<file path="config.mk">
export PLATFORM = asap7
export DESIGN_NAME = cache_ctrl_2way
export DESIGN_NICKNAME = d
export VERILOG_FILES = /design/src/rtl/cache_ctrl_2way.sv
export SDC_FILE = /design/constraint.sdc
export NUM_CORES = 1
export LEC_CHECK = 0
export BUFFER_PORTS_ARGS = -buffer_cell BUFx3_ASAP7_75t_R
export CELL_PAD_IN_SITES_DETAIL_PLACEMENT = 0
export CELL_PAD_IN_SITES_GLOBAL_PLACEMENT = 1
export CORE_ASPECT_RATIO = 0.6
export CORE_MARGIN = 0.5
export CORE_UTILIZATION = 45
export CORNER = TC
export DETAILED_ROUTE_END_ITERATION = 10
export PLACE_DENSITY_LB_ADDON = 0.1
export SETUP_SLACK_MARGIN = 30.0
export SYNTH_ARGS = -nofsm -noshare
export SYNTH_HDL_FRONTEND = slang
export SYNTH_SLANG_ARGS = --single-unit
</file>
<file path="constraint.sdc">
# times in ps, capacitances in fF
create_clock -name clock -period 1002 [get_ports clock]
set_clock_uncertainty 20 [all_clocks]
set_input_delay 250.5 -clock clock [delete_from_list [all_inputs] [get_ports clock]]
set_output_delay 250.5 -clock clock [all_outputs]
set_load 5 [all_outputs]
</file>
<file path="src/rtl/cache_ctrl_2way.sv">
// 2-way set-associative write-back/write-allocate data cache: 4 sets x 2 ways, 8-bit tag/data.
// Hit responds two edges after acceptance; misses add write-back/refill cycles per mem_ack.
module cache_ctrl_2way (
   input  logic       clock,
   input  logic       reset,
   input  logic       req_valid,
   output logic       req_ready,
   input  logic       req_write,
   input  logic [1:0] req_index,
   input  logic [7:0] req_tag,
   input  logic [7:0] req_wdata,
   output logic       resp_valid,
   output logic       resp_hit,
   output logic [7:0] resp_rdata,
   output logic       mem_req,
   output logic       mem_we,
   output logic [9:0] mem_addr,
   output logic [7:0] mem_wdata,
   input  logic       mem_ack,
   input  logic [7:0] mem_rdata
);

   typedef enum logic [2:0] {IDLE, LOOKUP, WRITEBACK, REFILL, RESPOND} state_t;

   state_t     state, state_nx;
   logic       lat_write;
   logic [1:0] lat_index;
   logic [7:0] lat_tag, lat_wdata;
   logic       victim;

   // Entry {way, index}: way 0 of set i is entry i, way 1 is entry i+4.
   logic [7:0] line_valid, line_dirty;
   logic [7:0] line_tag  [8];
   logic [7:0] line_data [8];
   logic [3:0] lru;

   logic [2:0] e0, e1, hit_e, miss_e, vic_e;
   logic       hit0, hit1, hit, hit_way, miss_way, miss_wb;

   always_comb begin
      e0       = {1'b0, lat_index};
      e1       = {1'b1, lat_index};
      hit0     = line_valid[e0] && (line_tag[e0] == lat_tag);
      hit1     = line_valid[e1] && (line_tag[e1] == lat_tag);
      hit      = hit0 | hit1;
      hit_way  = hit1;
      if (!line_valid[e0])      miss_way = 1'b0;
      else if (!line_valid[e1]) miss_way = 1'b1;
      else                      miss_way = lru[lat_index];
      hit_e    = {hit_way, lat_index};
      miss_e   = {miss_way, lat_index};
      vic_e    = {victim, lat_index};
      miss_wb  = line_valid[miss_e] & line_dirty[miss_e];
   end

   always_comb begin
      state_nx = state;
      case (state)
         IDLE:      if (req_valid) state_nx = LOOKUP;
         LOOKUP:    if (hit)           state_nx = RESPOND;
                    else if (miss_wb)  state_nx = WRITEBACK;
                    else               state_nx = REFILL;
         WRITEBACK: if (mem_ack) state_nx = REFILL;
         REFILL:    if (mem_ack) state_nx = RESPOND;
         RESPOND:   state_nx = IDLE;
         default:   state_nx = IDLE;
      endcase
   end

   always_ff @(posedge clock or posedge reset) begin
      if (reset) state <= IDLE;
      else       state <= state_nx;
   end

   assign req_ready = (state == IDLE);

   always_ff @(posedge clock or posedge reset) begin
      if (reset) begin
         lat_write  <= 1'b0;
         lat_index  <= '0;
         lat_tag    <= '0;
         lat_wdata  <= '0;
         victim     <= 1'b0;
         line_valid <= '0;
         line_dirty <= '0;
         lru        <= '0;
         for (int i = 0; i < 8; i++) begin
            line_tag[i]  <= '0;
            line_data[i] <= '0;
         end
         resp_valid <= 1'b0;
         resp_hit   <= 1'b0;
         resp_rdata <= '0;
         mem_req    <= 1'b0;
         mem_we     <= 1'b0;
         mem_addr   <= '0;
         mem_wdata  <= '0;
      end else begin
         resp_valid <= 1'b0;
         case (state)
            IDLE: if (req_valid) begin
               lat_write <= req_write;
               lat_index <= req_index;
               lat_tag   <= req_tag;
               lat_wdata <= req_wdata;
            end
            LOOKUP: if (hit) begin
               if (lat_write) begin
                  line_data[hit_e]  <= lat_wdata;
                  line_dirty[hit_e] <= 1'b1;
                  resp_rdata        <= lat_wdata;
               end else begin
                  resp_rdata        <= line_data[hit_e];
               end
               resp_hit       <= 1'b1;
               lru[lat_index] <= ~hit_way;
            end else begin
               victim  <= miss_way;
               mem_req <= 1'b1;
               if (miss_wb) begin
                  mem_we    <= 1'b1;
                  mem_addr  <= {line_tag[miss_e], lat_index};
                  mem_wdata <= line_data[miss_e];
               end else begin
                  mem_we    <= 1'b0;
                  mem_addr  <= {lat_tag, lat_index};
               end
            end
            // mem_req stays high into the refill; only direction and address move.
            WRITEBACK: if (mem_ack) begin
               mem_we   <= 1'b0;
               mem_addr <= {lat_tag, lat_index};
            end
            REFILL: if (mem_ack) begin
               mem_req           <= 1'b0;
               line_valid[vic_e] <= 1'b1;
               line_dirty[vic_e] <= lat_write;
               line_tag[vic_e]   <= lat_tag;
               line_data[vic_e]  <= lat_write ? lat_wdata : mem_rdata;
               resp_rdata        <= lat_write ? lat_wdata : mem_rdata;
               resp_hit          <= 1'b0;
               lru[lat_index]    <= ~victim;
            end
            RESPOND: resp_valid <= 1'b1;
            default: ;
         endcase
      end
   end

endmodule

</file>
==> results of run 1 <==
-- metal layers --
metal	routed length [um]	part of all wire, %	vias up	GRT usage [%]
M1	-	-	4764	-
M2	2220	46	7824	38.5
M3	1880	39	1137	19.3
M4	715	15	75	4.93
M5	60	1.2	0	1.15
M6	0	0	0	0
M7	0	0	-	0
-- final timing paths --
| path | slack (ps) | end | startpoint | cells after the start |
|---|---|---|---|---|
| min reg2reg | 37 | line_data[27] | line_data[27] | 1 |
| max in group asynchronous | 584 | line_data[37] | reset | 3 |
| min | 37 | line_data[27] | line_data[27] | 1 |
| max | 312 | line_data[42] | lat_index[0] | 10 |
| max reg2reg | 312 | line_data[42] | lat_index[0] | 10 |
| min in group asynchronous | 180 | line_tag[44] | reset | 2 |
-- layout by cell type, fill, tap and decap left out, types with 5 or more instances in the layout --
cell	count
BUFx16f_ASAP7_75t_R	10
BUFx8_ASAP7_75t_R	5
AND3x1_ASAP7_75t_R	37
NAND2x1_ASAP7_75t_R	171
AO211x2_ASAP7_75t_R	6
OA33x2_ASAP7_75t_R	32
AND4x1_ASAP7_75t_R	32
NOR2x1_ASAP7_75t_R	47
OAI21x1_ASAP7_75t_R	35
TIEHIx1_ASAP7_75t_R	201
AO21x1_ASAP7_75t_R	76
OR4x1_ASAP7_75t_R	5
AO22x1_ASAP7_75t_R	12
OR3x1_ASAP7_75t_R	35
OR2x2_ASAP7_75t_R	31
AO32x1_ASAP7_75t_R	33
OA211x2_ASAP7_75t_R	62
OA21x2_ASAP7_75t_R	146
DFFASRHQNx1_ASAP7_75t_R	201
NOR3x1_ASAP7_75t_R	6
BUFx3_ASAP7_75t_R	70
AOI21x1_ASAP7_75t_R	72
INVx1_ASAP7_75t_R	92
AND2x2_ASAP7_75t_R	42
-- state kept, by name, indices dropped and copies added (netlist names), 2 cells and up --
signal,count
line_data,64
line_tag,64
mem_addr,10
lat_tag,8
lat_wdata,8
line_dirty,8
line_valid,8
mem_wdata,8
resp_rdata,8
lru,4
state,3
lat_index,2
-- metrics by stage --
step	hold WS [ps]	util [%]
after detailed placement	37.4	48.2
after floorplan	34.8	-
after CTS	36.9	49.4
after global routing	38.3	49.4
after global placement	36.8	48.2
final	36.7	49.4
-- synth_stat cells, types with 12 or more instances --
| master | count |
|---|---|
| DFFASRHQNx1_ASAP7_75t_R | 201 |
| OR3x1_ASAP7_75t_R | 35 |
| OA21x2_ASAP7_75t_R | 146 |
| NOR2x1_ASAP7_75t_R | 47 |
| INVx1_ASAP7_75t_R | 93 |
| AO22x1_ASAP7_75t_R | 12 |
| BUFx2_ASAP7_75t_R | 114 |
| AO32x1_ASAP7_75t_R | 33 |
| AND2x2_ASAP7_75t_R | 42 |
| AO21x1_ASAP7_75t_R | 76 |
| NAND2x1_ASAP7_75t_R | 171 |
| AND3x1_ASAP7_75t_R | 37 |
| AND4x1_ASAP7_75t_R | 32 |
| OAI21x1_ASAP7_75t_R | 35 |
| AOI21x1_ASAP7_75t_R | 72 |
| OR2x2_ASAP7_75t_R | 31 |
| OA33x2_ASAP7_75t_R | 32 |
| OA211x2_ASAP7_75t_R | 62 |
-- worst register-to-register path, stage by stage, from the launching register on --
cell and delay [ps]:
DFFASRHQNx1_ASAP7_75t_R 81, BUFx6f_ASAP7_75t_R 71, AND2x2_ASAP7_75t_R 66, AO21x1_ASAP7_75t_R 35, AO22x1_ASAP7_75t_R 34, OR4x1_ASAP7_75t_R 40
OR5x1_ASAP7_75t_R 95, OR2x2_ASAP7_75t_R 47, AND2x2_ASAP7_75t_R 68, OR3x1_ASAP7_75t_R 84, AOI21x1_ASAP7_75t_R 25
-- power groups by stage --
stage / combinational, mW / clock, mW / sequential (mW)
2_1_floorplan: 0.794 / 0 / 0.455
3_3_place_gp: 0.870 / 0 / 0.492
3_5_place_dp: 0.873 / 0 / 0.491
4_1_cts: 0.875 / 0.182 / 0.486
5_1_grt: 0.917 / 0.189 / 0.492
6_report: 0.886 / 0.180 / 0.487
-- final cells by class --
cell class | instances | share of cell area (%)
Tap cell | 143 | 2.12
Clock buffer | 18 | 2.25
Tie cell | 201 | 4.46
Clock inverter | 2 | 0.222
Timing Repair Buffer | 72 | 3.26
Inverter | 95 | 2.18
Sequential cell | 201 | 38.7
Multi-Input combinational cell | 899 | 46.8
-- logic make-up after synthesis --
| logic type | share of synthesized area [%] |
|---|---|
| other cells | 0.0240 |
| simple gates | 20.4 |
| flops | 41.8 |
| xor+xnor | 0.527 |
| buf+inv | 7.69 |
| compound gates | 29.6 |
==> results.py, run 1 <==
metrics = {
    "power_and_ir_drop": {
        "switching_share_pct": 44.2,
        "power_switching_mw": 0.687,
        "pwr-share-seq_pct": 31.3,
        "powerDensity_mw_per_mm2": 7890,
        "pwr-share-comb_pct": 57.0,
        "power.share.clock_pct": 11.6,
        "power_mw": 1.55,
        "p_leak_nw": 137,
        "internal-power_mw": 0.866,
        "power.ir.vdd_worst_mv": 2.73,
    },
    "yosys": {
        "synth_top_flop_cell": "DFFASRHQNx1_ASAP7_75t_R",
        "postSynthAreaPerCell_sq_um": 0.138,
        "post-synth-top-area-fraction_pct": 41.8,
        "ys.warnings.count": 1,
        "synth_cells": 1321,
        "synth_area_leader_cell": "DFFASRHQNx1_ASAP7_75t_R",
        "synth.top_cells.by_area": "DFFASRHQNx1_ASAP7_75t_R (42%), NAND2x1_ASAP7_75t_R (8.2%), OA21x2_ASAP7_75t_R (8.2%)",
        "ys_seq_area_share_pct": 41.8,
        "synth.distinct_cells": 40,
        "synthArstFlopShare_pct": 100,
        "netlist_area_sq_um": 182,
        "ys_seq_elements": 201,
    },
    "worst_setup_path": {
        "critical_path.slowest_cell": "OR5x1_ASAP7_75t_R",
        "crit_required_ps": 1039,
        "timing.setup.critical_path_class": "reg2reg",
        "timing.critical_path.slowest_cell_delay_ps": 95,
        "critical_path.top_delay_family": "simple AND/OR/NAND/NOR gates",
        "critPathArrivalTime_ps": 727,
        "worstSetupStartpointType": "flip-flop",
        "worstPathMaxFanout": 124,
        "path_common_cell": "AND2x2_ASAP7_75t_R",
        "critPathCaptureType": "flip-flop",
        "cp_cell_sequence": "BUFx6f -> AND2x2 -> AO21x1 -> AO22x1 -> OR4x1 -> OR5x1 -> OR2x2 -> AND2x2 -> OR3x1 -> AOI21x1",
        "crit_path_buffers_inverters": 1,
    },
    "clock_tree": {
        "cts.htree.levels": 1,
        "clock_latency_ps": 82,
        "cts.clk_slew.worst_paths_ps": 19,
        "clock_sink_count": 201,
        "clockBufferDepth": 3,
        "cts_resized": 0,
        "post_cts_hold_buffer_count": 0,
        "clock_tree.root_cell": "BUFx8_ASAP7_75t_R",
        "cts-buffers-inserted": 13,
        "postCtsSetupRepairBufs": 0,
        "cts_tree": "done",
    },
    "die": {
        "dieArea_sq_um": 448,
        "fp.coreArea_sq_um": 399,
        "die_width_um": 27.0,
        "floorplan.initialDensity_pct": 45.7,
        "pin_count": 62,
        "chipHeight_um": 16.6,
        "floorplan.rows": 57,
    },
    "sta": {
        "timing.final.ws_setup_ps": 312,
        "final_min_period_ps": 690,
        "period_share_pct": 68.9,
        "finalSetupViolCount": 0,
        "number_of_endpoints_with_negative_hold_slack_in_the_final_report": 0,
        "grt_setup_unrepaired": "false",
        "timing_max_transition_violations_final": 0,
        "maxSlewHeadroom_pct": 22.8,
        "tightestPinTransition_ps": 247,
        "setup_total_negative_slack_ps": 0,
        "max_clock_freq_mhz": 1450,
    },
    "global_route": {
        "first_pass_grt_wire_length_um": 7040,
        "globalRouteOverflowTotal": 0,
        "maximum_number_of_pins_on_one_net_before_global_route_repair": 125,
        "gr-usage-all-layers_pct": 12.8,
        "first_global_vias": 11177,
    },
    "cells_and_area": {
        "fillers": 2118,
        "antenna_cells": 0,
        "ff_latch_area_sq_um": 76.2,
        "nNetsFinal": 1514,
        "post_route_design_area_sq_um": 197,
        "fin_cells": 1631,
        "syn_to_final_growth_pct": 7.92,
        "drive_gt1_share_pct": 28.5,
        "multiInputGateArea_sq_um": 92.2,
    },
    "min_path": {
        "timing.hold.worst.class": "reg2reg",
    },
    "detailed_routing": {
        "remaining_drc_errors": 0,
        "vias_per_cell": 8.46,
        "route.vias.total": 13800,
        "ant_nets": 0,
        "initialDrtViolationCount": 428,
        "route.final.wire_length_um": 4880,
        "routed_length_per_instance_um": 2.99,
        "detail_route.first_pass.iterations": 4,
    },
    "place": {
        "dpl.hpwl_um": 3400,
        "placedInstanceArea_sq_um": 192,
        "place_ws_ps": 316,
        "post-place-cells": 1611,
        "routabilityCongestion": 0.588,
        "port-buffer-count": 61,
    },
    "run": {
        "drv.max_cap_violation_count": 0,
    },
    "run_status": {
        "status": "finished clean",
    },
}
(Power assumes the default switching activity.)
==> run 2, diff against run 1 <==
ABC_AREA = 1   (was default)
clock period = 656 ps   (was 1002 ps; I/O delays follow)
==> run 2 against run 1 <==
Maximum frequency is 13% higher. Combinational power is 82% higher. Cell count is 17% higher. Final area is 12% higher. Sequential power is 39% higher. Power is 65% higher. Global-route usage is 0.33 points higher. Non-clock buffer count is 16 higher. Utilization is 0.11 points higher. Critical path type unchanged. Critical endpoint is now line_data[38]. Largest cell class unchanged. Highest routed layer unchanged.
==> results.py, run 2 <==
metrics = {
    "detailed_routing": {
        "route.final.wire_length_um": 5410,
        "ant_nets": 0,
        "remaining_drc_errors": 0,
        "routed_length_per_instance_um": 2.84,
        "initialDrtViolationCount": 309,
        "vias_per_cell": 7.72,
        "route.vias.total": 14707,
        "detail_route.first_pass.iterations": 5,
    },
    "worst_setup_path": {
        "regToRegSetupSlack_ps": 47,
        "timing.critical_path.from": "lat_index[0]",
        "critPathArrivalTime_ps": 650,
        "critical_path.slowest_cell": "DFFASRHQNx1_ASAP7_75t_R",
        "timing.setup.critical_path_class": "reg2reg",
        "timing.reg2reg.worst_path_depth": 12,
        "critical_path_depth": 12,
        "worstSetupStartpointType": "flip-flop",
        "critical_path.top_delay_family": "simple AND/OR/NAND/NOR gates",
        "crit-reg2reg-launch": "lat_index[0]",
        "critPathCaptureType": "flip-flop",
        "crit_path_buffers_inverters": 2,
        "crit_end": "line_data[38]",
        "timing.critical_path.slowest_cell_delay_ps": 107,
        "worstPathMaxFanout": 58,
        "cp_cell_sequence": "INVx8 -> NOR2x2 -> AOI22x1 -> NAND2x1 -> XOR2x2 -> NOR2x1 -> NAND3x1 -> AOI21x1 -> NAND2x1 -> BUFx10 -> NOR3x1 -> NOR2x1",
        "critical_path.reg2reg.endpoint": "line_data[38]",
        "crit_required_ps": 697,
    },
    "place": {
        "post-place-cells": 1885,
        "dpl.hpwl_um": 3980,
        "routabilityCongestion": 0.602,
        "port-buffer-count": 61,
        "placedInstanceArea_sq_um": 215,
    },
    "clock_tree": {
        "clock_sink_count": 201,
        "cts.clk_slew.worst_paths_ps": 18,
        "cts.htree.levels": 1,
        "post_cts_hold_buffer_count": 0,
        "clock_tree.root_cell": "BUFx8_ASAP7_75t_R",
        "clockBufferDepth": 3,
        "postCtsSetupRepairBufs": 0,
        "cts_resized": 0,
        "clock_latency_ps": 82,
        "cts-buffers-inserted": 13,
        "cts_tree": "done",
    },
    "yosys": {
        "ys_seq_elements": 201,
        "post-synth-top-area-fraction_pct": 37.4,
        "synth_area_leader_cell": "DFFASRHQNx1_ASAP7_75t_R",
        "synth_cells": 1558,
        "ys.warnings.count": 1,
        "synth.distinct_cells": 34,
        "netlist_area_sq_um": 204,
        "yosysMostFrequentCell": "NOR2x1_ASAP7_75t_R",
        "synthArstFlopShare_pct": 100,
        "ys_seq_area_share_pct": 37.4,
        "synth_top_flop_cell": "DFFASRHQNx1_ASAP7_75t_R",
        "synth.top_cells.by_area": "DFFASRHQNx1_ASAP7_75t_R (37%), NOR2x1_ASAP7_75t_R (10%), OAI21x1_ASAP7_75t_R (8.1%)",
        "synth.cells.most_frequent": "NOR2x1_ASAP7_75t_R (242), DFFASRHQNx1_ASAP7_75t_R (201), INVx1_ASAP7_75t_R (201), NAND2x1_ASAP7_75t_R (172), OAI21x1_ASAP7_75t_R (142)",
        "postSynthAreaPerCell_sq_um": 0.131,
    },
    "cells_and_area": {
        "antenna_cells": 0,
        "syn_to_final_growth_pct": 7.91,
        "nNetsFinal": 1780,
        "layout.cells.most_common": "NOR2x1_ASAP7_75t_R",
        "fin_cells": 1906,
        "post_route_design_area_sq_um": 220,
        "drive_gt1_share_pct": 10.9,
        "commonest_cells_after_routing_fill_and_taps_aside": "NOR2x1_ASAP7_75t_R (242), DFFASRHQNx1_ASAP7_75t_R (201), TIEHIx1_ASAP7_75t_R (201)",
        "reg_top3": "line_data: 64 flops, line_tag: 64 flops, mem_addr: 10 flops",
    },
    "sta": {
        "final.hold.worst_slack_ps": 35.9,
        "setup_total_negative_slack_ps": 0,
        "period_share_pct": 92.9,
        "grt_setup_unrepaired": "false",
        "finalSetupViolCount": 0,
        "final_min_period_ps": 609,
        "timing_max_transition_violations_final": 0,
        "tightestPinTransition_ps": 252,
        "max_clock_freq_mhz": 1640,
        "number_of_endpoints_with_negative_hold_slack_in_the_final_report": 0,
        "maxSlewHeadroom_pct": 21.1,
    },
    "global_route": {
        "first_global_vias": 11947,
        "first_pass_grt_wire_length_um": 7790,
        "maximum_number_of_pins_on_one_net_before_global_route_repair": 64,
        "gr-usage-all-layers_pct": 13.1,
        "globalRouteOverflowTotal": 0,
    },
    "die": {
        "dieArea_sq_um": 498,
        "floorplan.rows": 60,
        "fp.coreArea_sq_um": 444,
        "die_width_um": 28.5,
        "floorplan.initialDensity_pct": 45.9,
        "chipHeight_um": 17.5,
        "pin_count": 62,
    },
    "power_and_ir_drop": {
        "power_mw": 2.56,
        "p_leak_nw": 146,
        "power.ir.vdd_worst_mv": 4.31,
        "powerDensity_mw_per_mm2": 11600,
    },
    "min_path": {
        "timing.hold.worst.class": "reg2reg",
    },
    "run_status": {
        "status": "finished clean",
    },
    "run": {
        "drv.max_cap_violation_count": 0,
    },
}
-- run 2: changes by cell type in the layout (fill, tap and decap cells not counted), sizes merged, moves of 28 or more --
cell	change
OA211	-62
OA21	-121
AO21	+55
OAI21	+107
AOI21	+34
OA33	-32
NOR2	+199
OR2	-28
AND4	-32
INV	+116
NOR3	+55
AO32	-33
-- run 2: layout make-up --
cell class,instances,area [sq um]
Fill cell,2383,224
Multi-Input combinational cell,1038,108
Sequential cell,201,76.2
Inverter,206,9.26
Tie cell,201,8.79
Timing Repair Buffer,88,8.11
Tap cell,151,4.40
Clock buffer,14,3.94
Clock inverter,7,0.904
-- run 2: how the worst min path moves through the flow --
stage | slack [ps] | cells past startpoint | startpoint | to
6_report | 36 | 1 | mem_we | mem_we
5_1_grt | 38 | 1 | mem_we | mem_we
4_1_cts | 37 | 1 | mem_we | mem_we
3_5_place_dp | 37 | 1 | mem_we | mem_we
3_3_place_gp | 37 | 1 | mem_we | mem_we
2_1_floorplan | 33 | 1 | line_valid[5] | line_valid[5]
-- run 2: cells by family after synthesis --
kind of cell	synth area share, %
AOI/OAI and AO/OA	24.5
xor gates and xnor gates	0.787
buffers and inverters	9.44
DFF	37.4
other	0.0215
and+or+nand+nor	27.9
-- run 2: through the flow --
stage               setup WS (ps)  utilization, %
global route                 41.2            49.5
finish                       46.7            49.5
floorplan                     205               -
global placement             78.4            48.4
CTS                          72.5            49.5
detailed placement           73.7            48.4
-- run 2: per-layer routing --
layer | share of wire [%] | routed length (um) | global-route usage [%]
M2 | 48 | 2620 | 40.1
M3 | 37 | 1990 | 19.3
M4 | 14 | 750 | 5.34
M5 | 0.94 | 51 | 0.855
M6 | 0 | 0 | 0
M7 | 0 | 0 | 0
-- run 2: power by group --
group          internal, mW  switching (mW)  leakage, nW  total (mW)
Sequential            0.571           0.105         35.1       0.676
Clock                 0.133           0.140         6.98       0.273
Combinational         0.535            1.07          104        1.61
==> run 3, diff against run 2 <==
CTS_CLUSTER_SIZE = 24   (was default)
GPL_TIMING_DRIVEN = 0   (was default)
==> run 3 against run 2 <==
Highest routed layer unchanged. Via count is 2.9% higher. Sequential share of layout area down 1.3 points. Non-clock buffer count increased by 88. Die area stayed put. Hold slack got worse by 0.60 ps. Utilization is 1.9 points higher.
==> results.py, run 3 (synthesis results as in run 2) <==
metrics = {
    "worst_setup_path": {
        "critPathArrivalTime_ps": 584,
        "regToRegSetupSlack_ps": 127,
        "critical_path.slowest_cell": "DFFASRHQNx1_ASAP7_75t_R",
        "timing.setup.critical_path_class": "reg2reg",
        "worstSetupStartpointType": "flip-flop",
        "critical_path.reg2reg.endpoint": "line_data[63]",
        "timing.reg2reg.worst_path_depth": 15,
        "crit_required_ps": 711,
        "crit-reg2reg-launch": "lat_index[0]",
        "critPathCaptureType": "flip-flop",
        "timing.critical_path.slowest_cell_delay_ps": 68,
        "worstPathMaxFanout": 10,
        "path_common_cell": "NOR2x1_ASAP7_75t_R",
        "cp_cell_sequence": "BUFx12f -> INVx8 -> BUFx12f -> NOR2x2 -> AOI22x1 -> NAND2x1 -> XOR2x2 -> NOR2x1 -> NAND2x1 -> NOR2x1 -> OAI21x1 -> NOR2x2 -> BUFx3 -> AOI21x1 -> NOR2x1",
    },
    "clock_tree": {
        "post_cts_hold_buffer_count": 0,
        "cts.htree.levels": 1,
        "clock_tree.root_cell": "BUFx8_ASAP7_75t_R",
        "postCtsSetupRepairBufs": 0,
        "cts_resized": 0,
        "clock_sink_count": 201,
        "cts-buffers-inserted": 13,
        "cts.clk_slew.worst_paths_ps": 17,
        "clock_latency_ps": 83,
        "cts_tree": "done",
        "clockBufferDepth": 3,
    },
    "sta": {
        "finalSetupViolCount": 0,
        "setup_total_negative_slack_ps": 0,
        "maxSlewHeadroom_pct": 47.1,
        "timing.final.ws_setup_ps": 127,
        "number_of_endpoints_with_negative_hold_slack_in_the_final_report": 0,
        "tightestPinTransition_ps": 169,
        "period_share_pct": 80.6,
        "final_min_period_ps": 529,
        "grt_setup_unrepaired": "false",
        "timing_max_transition_violations_final": 0,
        "max_clock_freq_mhz": 1890,
    },
    "global_route": {
        "gr-usage-all-layers_pct": 14.0,
        "globalRouteOverflowTotal": 0,
        "first_global_vias": 12511,
        "first_pass_grt_wire_length_um": 8190,
        "maximum_number_of_pins_on_one_net_before_global_route_repair": 76,
    },
    "die": {
        "fp.coreArea_sq_um": 444,
        "floorplan.initialDensity_pct": 45.9,
        "die_width_um": 28.5,
        "chipHeight_um": 17.5,
        "dieArea_sq_um": 498,
        "pin_count": 62,
        "floorplan.rows": 60,
    },
    "detailed_routing": {
        "remaining_drc_errors": 0,
        "route.final.wire_length_um": 5810,
        "ant_nets": 0,
        "detail_route.first_pass.iterations": 4,
        "initialDrtViolationCount": 317,
        "vias_per_cell": 7.59,
        "routed_length_per_instance_um": 2.91,
        "route.vias.total": 15138,
    },
    "cells_and_area": {
        "nNetsFinal": 1868,
        "reg_top3": "line_data: 64 flops, line_tag: 64 flops, mem_addr: 10 flops",
        "post-route-util_pct": 51.4,
        "drive_gt1_share_pct": 15.2,
        "post_route_design_area_sq_um": 229,
        "layout.cells.most_common": "NOR2x1_ASAP7_75t_R",
        "fin_cells": 1994,
        "syn_to_final_growth_pct": 12.1,
        "commonest_cells_after_routing_fill_and_taps_aside": "NOR2x1_ASAP7_75t_R (242), DFFASRHQNx1_ASAP7_75t_R (201), TIEHIx1_ASAP7_75t_R (201)",
        "antenna_cells": 0,
    },
    "min_path": {
        "timing.hold.worst.class": "reg2reg",
        "whs_endpoint": "line_valid[5]",
        "timing.hold.worst.start": "line_valid[5]",
        "timing.hold.worst_path_depth": 1,
    },
    "run": {
        "drv.max_cap_violation_count": 0,
    },
    "power_and_ir_drop": {
        "power.ir.vdd_worst_mv": 5.08,
        "p_leak_nw": 159,
        "powerDensity_mw_per_mm2": 11700,
    },
    "run_status": {
        "status": "finished clean",
    },
    "place": {
        "port-buffer-count": 61,
        "post-place-cells": 1973,
        "dpl.hpwl_um": 4560,
        "placedInstanceArea_sq_um": 224,
        "place_ws_ps": 135,
        "routabilityCongestion": 0.624,
    },
}
run 3: layer usage:
| metal | vias to the layer above | share of wire (%) | global-route usage (%) | wire length, um |
|---|---|---|---|---|
| M3 | 1140 | 37 | 20.4 | 2150 |
| M4 | 61 | 16 | 7.58 | 950 |
| M1 | 5354 | - | - | - |
| M6 | 0 | 0 | 0 | 0 |
| M7 | - | 0 | 0 | 0 |
| M2 | 8583 | 46 | 41.3 | 2650 |
| M5 | 0 | 0.96 | 0.946 | 56 |
run 3: how the worst max path moves through the flow:
stage	start	endpoint	slack [ps]	cells past startpoint
after floorplan	reset	lat_index[0]	205	1
after global placement	reset	line_data[18]	68	2
after detailed placement	lat_index[0]	line_data[8]	135	15
after CTS	lat_index[0]	line_data[8]	135	15
after global routing	lat_index[0]	line_data[18]	114	15
final	lat_index[0]	line_data[63]	127	15
run 3: layout make-up:
cell class	instances	area [sq um]
fill	2467	216
multi-input combinational	1038	108
sequential	201	76.2
buffer	112	10.0
inverter	206	9.27
tie	201	8.79
timing repair buffer	64	6.65
clock buffer	18	4.59
tap	151	4.40
clock inverter	3	0.292
run 3: worst max-delay path: cells and delay by family (launching register included):
kind            cells  cell delay [ps]
compound gates      3               98
xor+xnor            1               39
buf+inv             4              108
flops               1               68
simple gates        7              164
run 3: where the power goes:
| group | internal (mW) | total [mW] | switching [mW] |
|---|---|---|---|
| Clock | 0.149 | 0.282 | 0.133 |
| Combinational | 0.599 | 1.73 | 1.13 |
| Sequential | 0.570 | 0.667 | 0.0965 |
| Total | 1.32 | 2.68 | 1.36 |
run 3: stage by stage:
step           total power [mW]  hold slack (ps)
5_1_grt                    2.76             37.5
6_report                   2.68             35.3
4_1_cts                    2.66             35.3
2_1_floorplan              2.06             33.3
3_3_place_gp               2.37             35.5
3_5_place_dp               2.38             35.4
